## src/rtl/cv32e41s_rf_wb_stage.sv

```systemverilog
// cv32e41s_rf_wb_stage
// Write-back stage in front of the integer register file: a WB register plus one
// skid entry (strict FIFO order), regfile write-port drive and a forwarding tap for ID.
// Optional feature macro: CV32E41S_RF_ECC_EN appends 6 check bits to rf_wdata_o.
// RV32 parameter: 0 = RV32I (32 GPRs), 1 = RV32E (16 GPRs, x16..x31 writes suppressed).

module cv32e41s_rf_wb_stage #(
    parameter int RV32    = 0,
    parameter int WDATA_W = 32,
`ifdef CV32E41S_RF_ECC_EN
    localparam int REGFILE_WORD_WIDTH = WDATA_W + 6
`else
    localparam int REGFILE_WORD_WIDTH = WDATA_W
`endif
) (
    input  logic                          clk,
    input  logic                          rst_n,
    input  logic                          ex_valid_i,
    output logic                          ex_ready_o,
    input  logic                          ex_rf_we_i,
    input  logic [4:0]                    ex_rf_waddr_i,
    input  logic [WDATA_W-1:0]            ex_rf_wdata_i,
    input  logic                          ex_dummy_i,
    input  logic                          ex_hint_i,
    input  logic                          halt_wb_i,
    input  logic                          kill_wb_i,
    output logic                          rf_we_o,
    output logic [4:0]                    rf_waddr_o,
    output logic [REGFILE_WORD_WIDTH-1:0] rf_wdata_o,
    output logic                          dummy_instr_wb_o,
    output logic                          hint_instr_wb_o,
    output logic                          wb_valid_o,
    output logic                          fwd_valid_o,
    output logic [4:0]                    fwd_waddr_o,
    output logic [WDATA_W-1:0]            fwd_wdata_o,
    output logic                          rf_addr_err_o
);

    localparam bit IS_RV32E = (RV32 == 1);

    typedef struct packed {
        logic               we;
        logic [4:0]         waddr;
        logic [WDATA_W-1:0] wdata;
        logic               dummy;
        logic               hint;
    } entry_t;

    entry_t wb_q, wb_d, skid_q, skid_d, ex_entry;
    logic   wb_valid_q, wb_valid_d, skid_valid_q, skid_valid_d;
    logic   accept, retire, zero_blocked, rv32e_blocked;

    assign ex_entry = '{we: ex_rf_we_i, waddr: ex_rf_waddr_i, wdata: ex_rf_wdata_i,
                        dummy: ex_dummy_i, hint: ex_hint_i};

    assign ex_ready_o = !skid_valid_q;
    assign accept     = ex_valid_i && ex_ready_o;
    assign retire     = wb_valid_q && !halt_wb_i && !kill_wb_i;

    // Next-state for the two-deep FIFO; kill empties both entries and drops any same-cycle accept.
    // WB empty implies skid empty, so an accept into an idle stage always lands in WB.
    always_comb begin
        wb_valid_d   = wb_valid_q;
        skid_valid_d = skid_valid_q;
        wb_d         = wb_q;
        skid_d       = skid_q;
        if (kill_wb_i) begin
            wb_valid_d   = 1'b0;
            skid_valid_d = 1'b0;
        end else if (retire) begin
            if (skid_valid_q) begin
                wb_d         = skid_q;
                wb_valid_d   = 1'b1;
                skid_valid_d = accept;
                if (accept) skid_d = ex_entry;
            end else begin
                wb_valid_d = accept;
                if (accept) wb_d = ex_entry;
            end
        end else if (!wb_valid_q) begin
            wb_valid_d = accept;
            if (accept) wb_d = ex_entry;
        end else if (accept) begin
            skid_valid_d = 1'b1;
            skid_d       = ex_entry;
        end
    end

    // WB and skid registers.
    always_ff @(posedge clk or negedge rst_n) begin
        if (!rst_n) begin
            wb_valid_q   <= 1'b0;
            skid_valid_q <= 1'b0;
            wb_q         <= '0;
            skid_q       <= '0;
        end else begin
            wb_valid_q   <= wb_valid_d;
            skid_valid_q <= skid_valid_d;
            wb_q         <= wb_d;
            skid_q       <= skid_d;
        end
    end

    assign zero_blocked  = (wb_q.waddr == 5'd0) && !wb_q.dummy && !wb_q.hint;
    assign rv32e_blocked = IS_RV32E && wb_q.waddr[4];

    assign rf_we_o          = retire && wb_q.we && !zero_blocked && !rv32e_blocked;
    assign rf_addr_err_o    = retire && wb_q.we && rv32e_blocked;
    assign rf_waddr_o       = wb_q.waddr;
    assign dummy_instr_wb_o = wb_valid_q && wb_q.dummy;
    assign hint_instr_wb_o  = wb_valid_q && wb_q.hint;
    assign wb_valid_o       = wb_valid_q;
    assign fwd_valid_o      = wb_valid_q && wb_q.we && (wb_q.waddr != 5'd0);
    assign fwd_waddr_o      = wb_q.waddr;
    assign fwd_wdata_o      = wb_q.wdata;

`ifdef CV32E41S_RF_ECC_EN
    localparam logic [5:0] ECC_PAT = 6'b10_1010;
    logic [5:0] chk;

    // Check bit k covers data bits i with i%6 == k; the inversion pattern makes all-zero data
    // encode to the register file's reset word.
    always_comb begin
        chk = ECC_PAT;
        for (int unsigned i = 0; i < WDATA_W; i++) begin
            chk[i % 6] = chk[i % 6] ^ wb_q.wdata[i];
        end
    end

    assign rf_wdata_o = {chk, wb_q.wdata};
`else
    assign rf_wdata_o = wb_q.wdata;
`endif

endmodule

```

## config.mk

```make
export PLATFORM = asap7
export DESIGN_NAME = cv32e41s_rf_wb_stage
export DESIGN_NICKNAME = d
export VERILOG_FILES = /design/src/rtl/cv32e41s_rf_wb_stage.sv
export SDC_FILE = /design/constraint.sdc
export NUM_CORES = 1
export LEC_CHECK = 0
export ABC_AREA = 0
export BUFFER_PORTS_ARGS = -buffer_cell BUFx3_ASAP7_75t_R
export CAP_MARGIN = 30
export CORE_ASPECT_RATIO = 0.6
export CORE_UTILIZATION = 51
export CORNER = WC
export CTS_CLUSTER_SIZE = 24
export DETAILED_ROUTE_END_ITERATION = 8
export GPL_ROUTABILITY_DRIVEN = 0
export PLACE_DENSITY = 0.78
export SYNTH_ARGS = -nofsm -noshare
export SYNTH_HDL_FRONTEND = slang
export SYNTH_SLANG_ARGS = --single-unit
```

## constraint.sdc

```tcl
# times in ps, capacitances in fF
create_clock -name clk -period 490 [get_ports clk]
set_input_delay 49 -clock clk [delete_from_list [all_inputs] [get_ports clk]]
set_output_delay 49 -clock clk [all_outputs]
set_load 1 [all_outputs]
```

Word level (Yosys, flattened, before mapping):

Cells that the tools add are included.

* equality and inequality tests: 2
* multiplexer cells: 17
* bitwise operators: 1
* reduce and logical (&&, ||, !) cells: 25

Operators with widths (count)
* 40-bit two-way mux: 8
* 1-bit logical AND: 11
* 1-bit two-way mux: 9
* 1-bit logical NOT: 6
* 3-bit nonzero test: 2
* 5-bit logical NOT: 1
* 5-bit nonzero test: 1
* 2-bit AND reduction: 2
* 3-bit AND reduction: 1
* 2-bit by 1-bit inequality test with 1-bit output, second input constant: 1
* 2-bit inequality test, second input constant: 1
* 2-bit nonzero test: 1
* 1-bit inverter: 1

* bits in registers: 82
* input bits: 45
* output and inout port bits: 81
* logic and storage cells: 57

Depth between registers and ports, before layout:

Gate-level depths: netlist of the first run.

* depth in word-level cells: 6
* mapped depth: 7
* depth with buffers taken out: 4

Worst setup path after synthesis of the first run:

Ideal clock, no wire load.

* path type: register -> register
* from: register skid_valid_q
* to: register wb_q[0] in the netlist's numbering
* arrival time: 356.2 ps
* data required time: 452.4 ps
* path slack: 96.1 ps
* cell stages (with the launch flop): 6
* path buffers: 1
* period minus slack after synthesis: 393.9 ps
* path through: DFFASRHQNx1 > NAND2x1 > AOI221x1 > BUFx3 > OA211x2 > AOI21x1

* longest elaborated chain between the ends: 5
* elaborated cells on any way between the ends: 6
* those cells by class: 4 x mux; 2 x reduce/logical

Ends and longest elaborated chain
* start: declaration: RTL line 50 `logic wb_valid_q, wb_valid_d, skid_valid_q, skid_valid_d;`
* start signal: assignment: RTL line 98 `skid_valid_q <= skid_valid_d;`
* 1-bit logical NOT: RTL line 56 `assign ex_ready_o = !skid_valid_q;`
* 1-bit logical AND: RTL line 57 `assign accept = ex_valid_i && ex_ready_o;`
* 40-bit two-way mux
* 40-bit two-way mux, on equally long branches
* 40-bit two-way mux *: RTL line 70 `end else if (retire) begin`
* end signal: assignment: RTL line 99 `wb_q <= wb_d;`
* end: declaration: RTL line 49 `entry_t wb_q, wb_d, skid_q, skid_d, ex_entry;`

Mark *: on every way between the ends. The rest lies on a longest branch, timed or not. The select of a mux whose other input is x is not followed.
A chain may end at the register's enable or synchronous reset.

Final worst setup path of the first run:

* from: register skid_valid_q
* to: register wb_q (netlist bit fwd_wdata_o[15])

The elaborated chain is that of the path after synthesis.

==> qor.txt, run 1 <==
DRT
---------------------------------------------------------------------------------
Via total after detailed routing ...................................         4361
DRC violations left ................................................            0
First drt pass iteration count .....................................            3
Routed length per placed instance ..................................     1.859 um
Number of routed nets with antenna violations ......................            0
Vias per cell ......................................................        6.404
Starting DRT DRC Count .............................................          111
Detailed Route WL ..................................................     1.266 mm

GLOBAL ROUTE
---------------------------------------------------------------------------------
Highest-utilization routing layer at the global route stage ........           M2
Tot GR Track Use ...................................................       8.969%
Pin count of the biggest net entering global routing ...............           63
M2 usage in global routing .........................................       19.74%
GR Layer Usage M3 ..................................................       17.62%
M4 track utilization from global routing ...........................       3.918%
Wire length of the first global-routing pass .......................     1.998 mm
Total grt overflow .................................................            0
Number of global-route vias before repair ..........................         4273

FLOW RUN
---------------------------------------------------------------------------------
Number of max-cap violations .......................................            0

POWER
---------------------------------------------------------------------------------
Relative contribution of sequential cells to total power ...........        46.9%
Cell internal power dissipation ....................................    0.3303 mW
Part of the power in the clock network .............................        21.2%
Leakage component of the power .....................................     714.2 nW
NetSw ..............................................................    0.1427 mW
Maximum resistive drop on vdd ......................................     1.809 mV
Switching portion of total power ...................................       30.13%
Part of the total power dissipated in combinational logic ..........        31.9%
Power density normalized to cell area ..............................  6138 mW/mm2

SYNTHESIS
---------------------------------------------------------------------------------
Unique masters post-synth ..........................................           26
Number of storage elements in the synthesis netlist ................           82
Avg Inst Size Synth ................................................   0.1425 um2
Proportion of synthesized chip area in sequential cells ............       48.68%
Count of warnings emitted by yosys .................................            1
Mapped cell area ...................................................    63.86 um2
Cells after Synth ..................................................          448

LAYOUT
---------------------------------------------------------------------------------
Top library cells by usage in the layout, fill and taps aside ...... BUFx3_ASAP7_75t_R, DFFASRHQNx1_ASAP7_75t_R, TIEHIx1_ASAP7_75t_R, BUFx2_ASAP7_75t_R, INVx1_ASAP7_75t_R
Area growth syn-to-layout ..........................................       20.87%
Post-layout net count ..............................................          659
Most common cell after layout, fill and taps aside ................. BUFx3_ASAP7_75t_R
Diode insertion count for antenna repair ...........................            0
Fraction of layout instances using a drive strength above 1 ........       40.06%
Number of standard cells in the layout, taps in and fillers out ....          681

STA
---------------------------------------------------------------------------------
Max-slew headroom at the worst pin .................................       24.41%
Share of the clock period used by the worst path after layout ......       94.52%
Worst-margin pin slew ..............................................     241.9 ps
Count of pins over their slew limit ................................            0
Worst setup margin .................................................     26.87 ps
RSZ-0062 raised after global routing ...............................        false
Final setup violating endpoints ....................................            0
Clock period minus worst slack .....................................     463.1 ps
Final sum of negative setup slack ..................................         0 ps
Clock skew .........................................................     5.260 ps
Final Hold Fails ...................................................            0
F_max ..............................................................     2159 MHz

FLOORPLANNING
---------------------------------------------------------------------------------
Initial core utilization ...........................................       52.92%
Die Area ...........................................................    175.4 um2
Num rows ...........................................................           31
Chip Height ........................................................     10.67 um
Die W ..............................................................     16.45 um
Core area ..........................................................    120.7 um2
Top-level port count ...............................................          126

CRITICAL PATH
---------------------------------------------------------------------------------
Endpoint class of the critical path ................................    flip-flop
CP arrival .........................................................       523 ps
CP Class ...........................................................      reg2reg
Worst Path Max Fanout ..............................................           25
Required time of the critical path .................................       549 ps
Critical Path Start Type ...........................................    flip-flop

CLOCKING
---------------------------------------------------------------------------------
Number of clock sinks ..............................................           82
H-tree depth reported by CTS .......................................            3
Clock root cell .................................................... BUFx4_ASAP7_75t_R
TritonCTS clock tree ...............................................        built
Clock buffer depth .................................................            2
Number of buffers added by the clock tree synthesis step ...........            9
Register clock-pin slew on the reported worst setup and hold paths .        35 ps
Total setup buffers inserted after CTS .............................            0
Count of instances resized after the clock tree is built ...........            0
Worst skew pair latency ............................................        91 ps

PLACED DESIGN
---------------------------------------------------------------------------------
Worst setup slack after placement ..................................     34.36 ps
Detailed placer's ending HPWL ......................................     897.7 um
Total placed cells including tap cells .............................          623
Quantity of I/O buffers inserted on ports ..........................          124

STATUS
---------------------------------------------------------------------------------
Outcome ............................................................ finished, final reports clean

MIN PATH
---------------------------------------------------------------------------------
Kind of path behind the tightest hold check ........................       in2reg

[logic make-up (layout without fill, tap and decap cells)]
group	after synthesis	after routing	synth area share, %
buf+inv	147	237	16.80
compound gates	126	126	21.51
simple gates	91	91	12.88
flops	82	82	48.68
other cells	2	83	0.1370
[stage by stage]
stage               util, %  cell area (um2)  power (mW)  hold WS [ps]
floorplan                 -            67.40      0.3358         20.75
global placement      59.90            72.29      0.3694         72.29
detailed placement    59.90            72.29      0.3724         74.50
CTS                   63.96            77.19      0.4759        0.7316
global route          63.96            77.19      0.4898       0.04337
finish                63.96            77.19      0.4737         3.621
[synth_stat cells]
master	n	area [um2]
AND5x1_ASAP7_75t_R	1	0.1166
OR2x6_ASAP7_75t_R	1	0.1750
INVx1_ASAP7_75t_R	43	1.881
NOR2x1_ASAP7_75t_R	41	3.587
TIELOx1_ASAP7_75t_R	1	0.04374
OA211x2_ASAP7_75t_R	41	4.782
AND3x1_ASAP7_75t_R	1	0.08748
OA21x2_ASAP7_75t_R	1	0.1021
OR5x1_ASAP7_75t_R	2	0.2333
AOI21x1_ASAP7_75t_R	41	4.782
BUFx3_ASAP7_75t_R	11	0.9623
OR4x1_ASAP7_75t_R	1	0.1021
AO21x2_ASAP7_75t_R	9	0.9185
INVx4_ASAP7_75t_R	1	0.08748
NAND2x1_ASAP7_75t_R	41	3.587
AOI221x1_ASAP7_75t_R	1	0.2041
AND2x4_ASAP7_75t_R	1	0.1458
AO221x1_ASAP7_75t_R	1	0.1458
OR3x1_ASAP7_75t_R	1	0.08748
BUFx2_ASAP7_75t_R	85	6.197
DFFASRHQNx1_ASAP7_75t_R	82	31.08
AO21x1_ASAP7_75t_R	32	2.799
TIEHIx1_ASAP7_75t_R	1	0.04374
BUFx6f_ASAP7_75t_R	2	0.2916
BUFx12f_ASAP7_75t_R	5	1.312
AND4x1_ASAP7_75t_R	1	0.1021
[critical path: stages (launching register included)]
cell,delay (ps)
DFFASRHQNx1_ASAP7_75t_R,138
NAND2x1_ASAP7_75t_R,62
AOI221x1_ASAP7_75t_R,44
BUFx2_ASAP7_75t_R,76
OA211x2_ASAP7_75t_R,85
AOI21x1_ASAP7_75t_R,21
[state kept, by name, indices dropped and copies added, names as in the netlist]
register	flops
skid_q	40
fwd_wdata_o	32
fwd_waddr_o	5
wb_q	3
skid_valid_q	1
wb_valid_o	1
[timing repair]
item,in CTS,in global routing
endpoints found under the hold margin,49,0
hold buffers,42,0
endpoints found under the setup margin,0,0
[metal layers]
| layer | part of all wire [%] | routed length (um) |
|---|---|---|
| M2 | 34 | 431 |
| M3 | 48 | 611 |
| M4 | 13 | 161 |
| M5 | 4.9 | 62 |
| M6 | 0 | 0 |
| M7 | 0 | 0 |
[worst paths after layout]
kind | start | endpoint | slack [ps] | depth (start not counted)
min in group asynchronous | rst_n | skid_q[24] | 11 | 2
setup / recovery | skid_valid_q | fwd_wdata_o[15] | 27 | 5
hold reg to reg | fwd_wdata_o[2] | fwd_wdata_o[2] | 82 | 1
setup reg to reg | skid_valid_q | fwd_wdata_o[15] | 27 | 5
max in group asynchronous | rst_n | skid_q[31] | 318 | 3
hold / removal | ex_valid_i | wb_valid_o | 4 | 3
[power by group through the flow]
| stage | Combinational (mW) | Sequential [mW] | Clock, mW |
|---|---|---|---|
| 2_1_floorplan | 0.115 | 0.221 | 0 |
| 3_3_place_gp | 0.145 | 0.225 | 0 |
| 3_5_place_dp | 0.147 | 0.226 | 0 |
| 4_1_cts | 0.152 | 0.222 | 0.102 |
| 5_1_grt | 0.159 | 0.224 | 0.106 |
| 6_report | 0.151 | 0.222 | 0.101 |
[final cells by class]
type	count	area [um2]
multi-input cells	217	21.97
clock inverters	1	0.07290
fillers	650	43.49
repair buffers	177	14.89
flip-flops and latches	82	31.08
well taps	62	1.808
clock buffers	15	1.764
tie cells	83	3.630
inverters	44	1.968
No activity file was read; power rests on OpenSTA's default activity.
==> run 2: changes to the inputs <==
- CORE_UTILIZATION: 51 -> 49
- clock period: 490 -> 420 ps (I/O delays scaled with it)
==> run 2 against run 1 <==
  * Critical path type is now reg2out
  * Worst setup slack got worse by 22 ps
  * Power rose by 16%
  * Clock-buffer cell count fell by 3
  * Largest power group unchanged
  * First-iteration DRC count rose by 14%
  * Sequential power rose by 16%
  * Register-to-register slack got worse by 9 ps
  * Clock power rose by 6%
  * Critical endpoint is now rf_we_o
  * Final area rose by 3.9%
  * The run now ends with negative hold slack unresolved
==> qor.txt, run 2 (same netlist as run 1, synthesis figures left out) <==
CLOCKING
---------------------------------------------------------------------------------
Count of instances resized after the clock tree is built ...........            0   unchanged
Clock root cell .................................................... BUFx4_ASAP7_75t_R
Worst skew pair latency ............................................        94 ps   +3 ps
TritonCTS clock tree ...............................................        built
Number of buffers added by the clock tree synthesis step ...........            9   unchanged
Clock buffer depth .................................................            2   unchanged
Number of clock sinks ..............................................           82   unchanged
H-tree depth reported by CTS .......................................            3   unchanged
Register clock-pin slew on the reported worst setup and hold paths .        38 ps   +3 ps

DRT
---------------------------------------------------------------------------------
Vias per cell ......................................................        6.377   -0.41%
Detailed Route WL ..................................................     1.271 mm   +0.39%
M2 Wirelength ......................................................       437 um   +1.4%
Number of routed nets with antenna violations ......................            0   unchanged
Routed length on M3 ................................................       625 um   +2.3%
M4 WL post-DR ......................................................       149 um   -7.5%
Routed length per placed instance ..................................     1.751 um   -5.8%
Via total after detailed routing ...................................         4630   +6.2%
Starting DRT DRC Count .............................................          126   +14%
DRC violations left ................................................            0   unchanged
First drt pass iteration count .....................................            4   +1

LAYOUT
---------------------------------------------------------------------------------
Number of standard cells in the layout, taps in and fillers out ....          726   +6.6%
Register with the highest flop count ...............................       skid_q
Diode insertion count for antenna repair ...........................            0   unchanged
Top library cells by usage in the layout, fill and taps aside ...... BUFx3_ASAP7_75t_R, BUFx2_ASAP7_75t_R, DFFASRHQNx1_ASAP7_75t_R, TIEHIx1_ASAP7_75t_R, INVx1_ASAP7_75t_R
Fraction of layout instances using a drive strength above 1 ........       43.96%   +3.9 points
Most common cell after layout, fill and taps aside ................. BUFx3_ASAP7_75t_R
Flip-flop count of the largest register after layout ...............           40   unchanged
Layout filler cell count ...........................................          664   +2.2%
Area growth syn-to-layout ..........................................       25.59%
Post-layout net count ..............................................          702   +6.5%
Final Util .........................................................       63.20%   -0.76 points

FLOORPLANNING
---------------------------------------------------------------------------------
Die Area ...........................................................    181.5 um2   +3.4%
Core area ..........................................................    126.9 um2   +5.2%
Num rows ...........................................................           32   +3.2%
Chip Height ........................................................     10.84 um   +1.6%
Die W ..............................................................     16.74 um   +1.8%
Top-level port count ...............................................          126   unchanged
Initial core utilization ...........................................       50.32%   -2.6 points

STA
---------------------------------------------------------------------------------
Clock skew .........................................................     6.012 ps   +0.7522 ps
F_max ..............................................................     2407 MHz
Final Hold Fails ...................................................            1   +1
Final sum of negative setup slack ..................................         0 ps   unchanged
RSZ-0062 raised after global routing ...............................         true
Share of the clock period used by the worst path after layout ......       98.93%
Final setup violating endpoints ....................................            0   unchanged
Worst-margin pin slew ..............................................     225.3 ps   -16.55 ps
Max-slew headroom at the worst pin .................................       29.58%   +5.2 points
Count of pins over their slew limit ................................            0   unchanged
Hold Worst Slack ...................................................    -2.272 ps   -5.893 ps
Clock period minus worst slack .....................................     415.5 ps
Worst setup margin .................................................     4.514 ps   -22.36 ps

CRITICAL PATH
---------------------------------------------------------------------------------
CP Class ...........................................................      reg2out
CP arrival .........................................................       373 ps   -149 ps
Worst Path Max Fanout ..............................................            2   -92%
Required time of the critical path .................................       378 ps   -171 ps
Critical Path Start Type ...........................................    flip-flop
Endpoint class of the critical path ................................   output pin

PLACED DESIGN
---------------------------------------------------------------------------------
Quantity of I/O buffers inserted on ports ..........................          124   unchanged
Total placed cells including tap cells .............................          628   +0.80%
Detailed placer's ending HPWL ......................................     877.1 um   -2.3%
Worst setup slack after placement ..................................     22.22 ps   -12.15 ps

POWER
---------------------------------------------------------------------------------
Power density normalized to cell area ..............................  6845 mW/mm2   +12%
Leakage component of the power .....................................     755.0 nW   +5.7%
Maximum resistive drop on vdd ......................................     2.145 mV   +19%

GLOBAL ROUTE
---------------------------------------------------------------------------------
Number of global-route vias before repair ..........................         4315   +0.98%
Wire length of the first global-routing pass .......................     2.050 mm   +2.6%
Pin count of the biggest net entering global routing ...............           56   -11%
Total grt overflow .................................................            0   unchanged
Tot GR Track Use ...................................................       8.565%   -0.40 points

STATUS
---------------------------------------------------------------------------------
Failing checks ..................................................... negative hold slack
Outcome ............................................................ finished, violations left

FLOW RUN
---------------------------------------------------------------------------------
Number of max-cap violations .......................................            0   unchanged

MIN PATH
---------------------------------------------------------------------------------
Kind of path behind the tightest hold check ........................     in2async

-- run 2: final timing paths --
path | cells past startpoint | slack, ps | to | from
max | 5 | 5 | rf_we_o | fwd_waddr_o[1]
min | 2 | -2 | skid_q[26] | rst_n
max reg2reg | 4 | 18 | fwd_wdata_o[23] | skid_valid_q
min reg2reg | 1 | 82 | fwd_wdata_o[3] | fwd_wdata_o[3]
max in group asynchronous | 3 | 280 | skid_q[25] | rst_n
min in group clk | 3 | 5 | skid_q[39] | ex_rf_we_i
-- run 2: critical path, cell delays in order, from the launching register on --
cell	delay (ps)
DFFASRHQNx1_ASAP7_75t_R	103
AND5x1_ASAP7_75t_R	47
AND3x1_ASAP7_75t_R	29
OR5x1_ASAP7_75t_R	59
INVx1_ASAP7_75t_R	16
BUFx3_ASAP7_75t_R	25
-- run 2: metrics by stage --
step                hold slack, ps  power [mW]  area (um2)
floorplan                    13.75      0.3917       67.40
global placement             67.70      0.4313       72.64
CTS                         0.1842      0.5484       78.60
global route               0.04143      0.5686       80.20
detailed placement           69.87      0.4347       72.64
finish                      -2.272      0.5490       80.20
-- run 2: what timing repair did --
| item | in CTS | in global routing |
|---|---|---|
| endpoints found under the hold margin | 93 | 22 |
| pin swaps | 2 | 1 |
| setup buffers | 7 | 0 |
| hold buffers | 53 | 22 |
| setup endpoints to repair | 2 | 1 |
-- run 2: per-layer routing --
layer  vias to the layer above  track usage, %  share of wire (%)
M7                           -               0                  0
M5                           0           2.862                4.6
M2                        2514           18.47                 34
M1                        1719               -                  -
M4                          80           3.647                 12
M3                         317           17.17                 49
M6                           0               0                  0
-- run 2: layout make-up --
| cell class | count | area [um2] | share of cell area, % |
|---|---|---|---|
| Clock buffer | 12 | 1.268 | 1.582 |
| Clock inverter | 4 | 0.3062 | 0.3817 |
| Inverter | 44 | 1.968 | 2.454 |
| Multi-Input combinational cell | 217 | 21.97 | 27.40 |
| Sequential cell | 82 | 31.08 | 38.76 |
| Tap cell | 64 | 1.866 | 2.327 |
| Tie cell | 83 | 3.630 | 4.526 |
| Timing Repair Buffer | 220 | 18.11 | 22.58 |
-- run 2: report_power, final --
part	leakage [nW]	internal, mW	switching (mW)
sequential	203	0.224	0.0331
combinational	526	0.107	0.0770
clock	25.6	0.0449	0.0620
total	755	0.376	0.172
==> run 3: changes to the inputs <==
- CORE_MARGIN: unset -> 3
==> run 3 against run 2 <==
  * Final area shrank 0.55%
  * The run now ends clean
  * Sequential power about the same
  * Critical path depth did not move
  * Clock-buffer cell count grew 2
  * Wire length increased by 24%
==> qor.txt, run 3 (same netlist as run 1, synthesis figures left out) <==
STATUS
---------------------------------------------------------------------------------
Outcome ............................................................ finished, final reports clean

FLOORPLANNING
---------------------------------------------------------------------------------
Initial core utilization ...........................................       51.94%   +1.6 points
Core area ..........................................................    122.9 um2   -3.1%
Chip Height ........................................................     14.84 um   +37%
Die Area ...........................................................    307.8 um2   +70%
Top-level port count ...............................................          126   unchanged
Die W ..............................................................     20.74 um   +24%
Num rows ...........................................................           31   -3.1%

CRITICAL PATH
---------------------------------------------------------------------------------
CP arrival .........................................................       372 ps   -2 ps
Depth of the most critical reg-to-reg path .........................            5   +1
CP Class ...........................................................      reg2out
Endpoint class of the critical path ................................   output pin
Worst Path Max Fanout ..............................................            2   unchanged
Critical Path Start Type ...........................................    flip-flop
Required time of the critical path .................................       378 ps   about the same
Worst r2r src ...................................................... skid_valid_q
Capture point of the worst reg-to-reg path ......................... fwd_wdata_o[7]
Worst R2R Setup Slack ..............................................        18 ps   about the same

LAYOUT
---------------------------------------------------------------------------------
Top library cells by usage in the layout, fill and taps aside ...... BUFx3_ASAP7_75t_R, DFFASRHQNx1_ASAP7_75t_R, TIEHIx1_ASAP7_75t_R, BUFx2_ASAP7_75t_R, INVx1_ASAP7_75t_R
Reg area ...........................................................    31.08 um2   unchanged
Fraction of layout instances using a drive strength above 1 ........       42.84%   -1.1 points
Post-layout net count ..............................................          689   -1.9%
Area growth syn-to-layout ..........................................       24.91%
Number of standard cells in the layout, taps in and fillers out ....          711   -2.1%
Diode insertion count for antenna repair ...........................            0   unchanged
Flip-flop count of the largest register after layout ...............           40   unchanged
Most common cell after layout, fill and taps aside ................. BUFx3_ASAP7_75t_R
Layout filler cell count ...........................................          645   -2.9%
Total area of multi-input combinational cells ......................    21.97 um2   unchanged
Register with the highest flop count ...............................       skid_q

MIN PATH
---------------------------------------------------------------------------------
Kind of path behind the tightest hold check ........................       in2reg
Hold path startpoint ............................................... ex_rf_wdata_i[3]
Hold Path Depth ....................................................            3
Capture endpoint of the worst hold path ............................    skid_q[5]

GLOBAL ROUTE
---------------------------------------------------------------------------------
Total grt overflow .................................................            0   unchanged
Pin count of the biggest net entering global routing ...............           45   -20%
Tot GR Track Use ...................................................       6.041%   -2.5 points
Number of global-route vias before repair ..........................         4316   +0.023%
Wire length of the first global-routing pass .......................     2.404 mm   +17%

DRT
---------------------------------------------------------------------------------
Vias per cell ......................................................        6.423   +0.72%
Starting DRT DRC Count .............................................          199   +58%
Routed length on M3 ................................................       723 um   +16%
Routed length per placed instance ..................................     2.212 um   +26%
Detailed Route WL ..................................................     1.573 mm   +24%
Number of routed nets with antenna violations ......................            0   unchanged
M4 WL post-DR ......................................................       234 um   +57%
Via total after detailed routing ...................................         4567   -1.4%
First drt pass iteration count .....................................            4   unchanged
M2 Wirelength ......................................................       513 um   +17%
DRC violations left ................................................            0   unchanged

PLACED DESIGN
---------------------------------------------------------------------------------
Quantity of I/O buffers inserted on ports ..........................          124   unchanged
Detailed placer's ending HPWL ......................................     1.170 mm   +33%
Total placed cells including tap cells .............................          626   -0.32%

CLOCKING
---------------------------------------------------------------------------------
Number of buffers added by the clock tree synthesis step ...........            9   unchanged
Number of clock sinks ..............................................           82   unchanged
Count of instances resized after the clock tree is built ...........            0   unchanged
Register clock-pin slew on the reported worst setup and hold paths .        39 ps   about the same
TritonCTS clock tree ...............................................        built
Clock root cell .................................................... BUFx4_ASAP7_75t_R
Clock buffer depth .................................................            2   unchanged
Worst skew pair latency ............................................        92 ps   -2 ps
H-tree depth reported by CTS .......................................            3   unchanged

POWER
---------------------------------------------------------------------------------
Part of the power in the clock network .............................        21.9%   +2.4 points
NetSw ..............................................................    0.1745 mW   +1.4%
Power after layout .................................................    0.5698 mW   +3.8%
Maximum resistive drop on vdd ......................................     2.208 mV   +2.9%
Switching portion of total power ...................................       30.63%   -0.71 points
Cell internal power dissipation ....................................    0.3945 mW   +4.9%
Relative contribution of sequential cells to total power ...........        45.2%   -1.6 points
Part of the total power dissipated in combinational logic ..........        33.0%   -0.7 points
Power density normalized to cell area ..............................  7143 mW/mm2   +4.4%
Leakage component of the power .....................................     756.7 nW   +0.22%

STA
---------------------------------------------------------------------------------
Count of pins over their slew limit ................................            0   unchanged
F_max ..............................................................     2418 MHz   +0.48%
Hold Worst Slack ...................................................     3.803 ps   +6.076 ps
Final sum of negative setup slack ..................................         0 ps   unchanged
Clock skew .........................................................     6.151 ps   +0.1386 ps
RSZ-0062 raised after global routing ...............................         true
Final Hold Fails ...................................................            0   -1
Clock period minus worst slack .....................................     413.5 ps   -1.983 ps
Share of the clock period used by the worst path after layout ......       98.45%   -0.47 points
Max-slew headroom at the worst pin .................................       34.26%   +4.7 points
Final setup violating endpoints ....................................            0   unchanged
Worst-margin pin slew ..............................................     210.4 ps   -14.95 ps

FLOW RUN
---------------------------------------------------------------------------------
Number of max-cap violations .......................................            0   unchanged

run 3: cell types whose count changed in the layout (fill, tap and decap cells not counted):
cell / before / now
BUFx6f_ASAP7_75t_R: 1 / 2
BUFx2_ASAP7_75t_R: 87 / 73
BUFx8_ASAP7_75t_R: 0 / 1
BUFx5_ASAP7_75t_R: 1 / 6
BUFx3_ASAP7_75t_R: 132 / 127
INVx4_ASAP7_75t_R: 2 / 1
BUFx10_ASAP7_75t_R: 1 / 3
INVx3_ASAP7_75t_R: 3 / 1
BUFx4_ASAP7_75t_R: 10 / 9
INVx5_ASAP7_75t_R: 0 / 1
run 3: how the worst max path moves through the flow:
stage / startpoint / endpoint / slack [ps] / cells past startpoint
after floorplan: skid_valid_q / wb_q[0] / 26 / 5
after global placement: wb_valid_o / fwd_wdata_o[7] / 24 / 5
after detailed placement: wb_valid_o / fwd_wdata_o[7] / 20 / 5
after CTS: fwd_waddr_o[3] / rf_we_o / 4 / 5
after global routing: fwd_waddr_o[4] / rf_we_o / -8 / 5
final: fwd_waddr_o[4] / rf_we_o / 6 / 5
run 3: layout make-up:
| class | instances | area share, % |
|---|---|---|
| multi-input combinational | 217 | 27.55 |
| clock inverter | 2 | 0.2193 |
| timing repair buffer | 207 | 21.75 |
| sequential | 82 | 38.97 |
| clock buffer | 14 | 2.230 |
| tie | 83 | 4.551 |
| inverter | 44 | 2.468 |
| tap | 62 | 2.266 |
run 3: timing repair:
item / in CTS / in global routing
gates cloned: 0 / 0
pin swaps: 2 / 1
hold buffers: 50 / 12
endpoints found under the setup margin: 1 / 1
setup buffers: 6 / 1
endpoints found under the hold margin: 70 / 12
run 3: critical path, cell delays in order (launching register included):
cell and delay (ps):
DFFASRHQNx1_ASAP7_75t_R 98, AND5x1_ASAP7_75t_R 51, AND3x1_ASAP7_75t_R 29, OR5x1_ASAP7_75t_R 59
INVx1_ASAP7_75t_R 16, BUFx3_ASAP7_75t_R 26
run 3: power by group through the flow:
stage	combinational, mW	sequential, mW	clock [mW]
after CTS	0.189	0.257	0.126
after global placement	0.175	0.262	0
final	0.188	0.257	0.125
after global routing	0.200	0.260	0.131
after detailed placement	0.178	0.263	0
after floorplan	0.134	0.257	0
run 3: stage by stage:
step,worst slack (ps),util [%],cell area [um2]
floorplan,26.12,-,67.40
global placement,24.41,59.14,72.71
detailed placement,19.59,59.14,72.71
CTS,3.997,64.11,78.82
global route,-8.172,64.88,79.77
finish,6.497,64.88,79.77
run 3: per-layer routing:
metal | GRT usage, % | part of all wire (%)
M6 | 0 | 0
M3 | 11.35 | 46
M5 | 2.357 | 6.4
M4 | 4.010 | 15
M7 | 0 | 0
M2 | 12.00 | 33
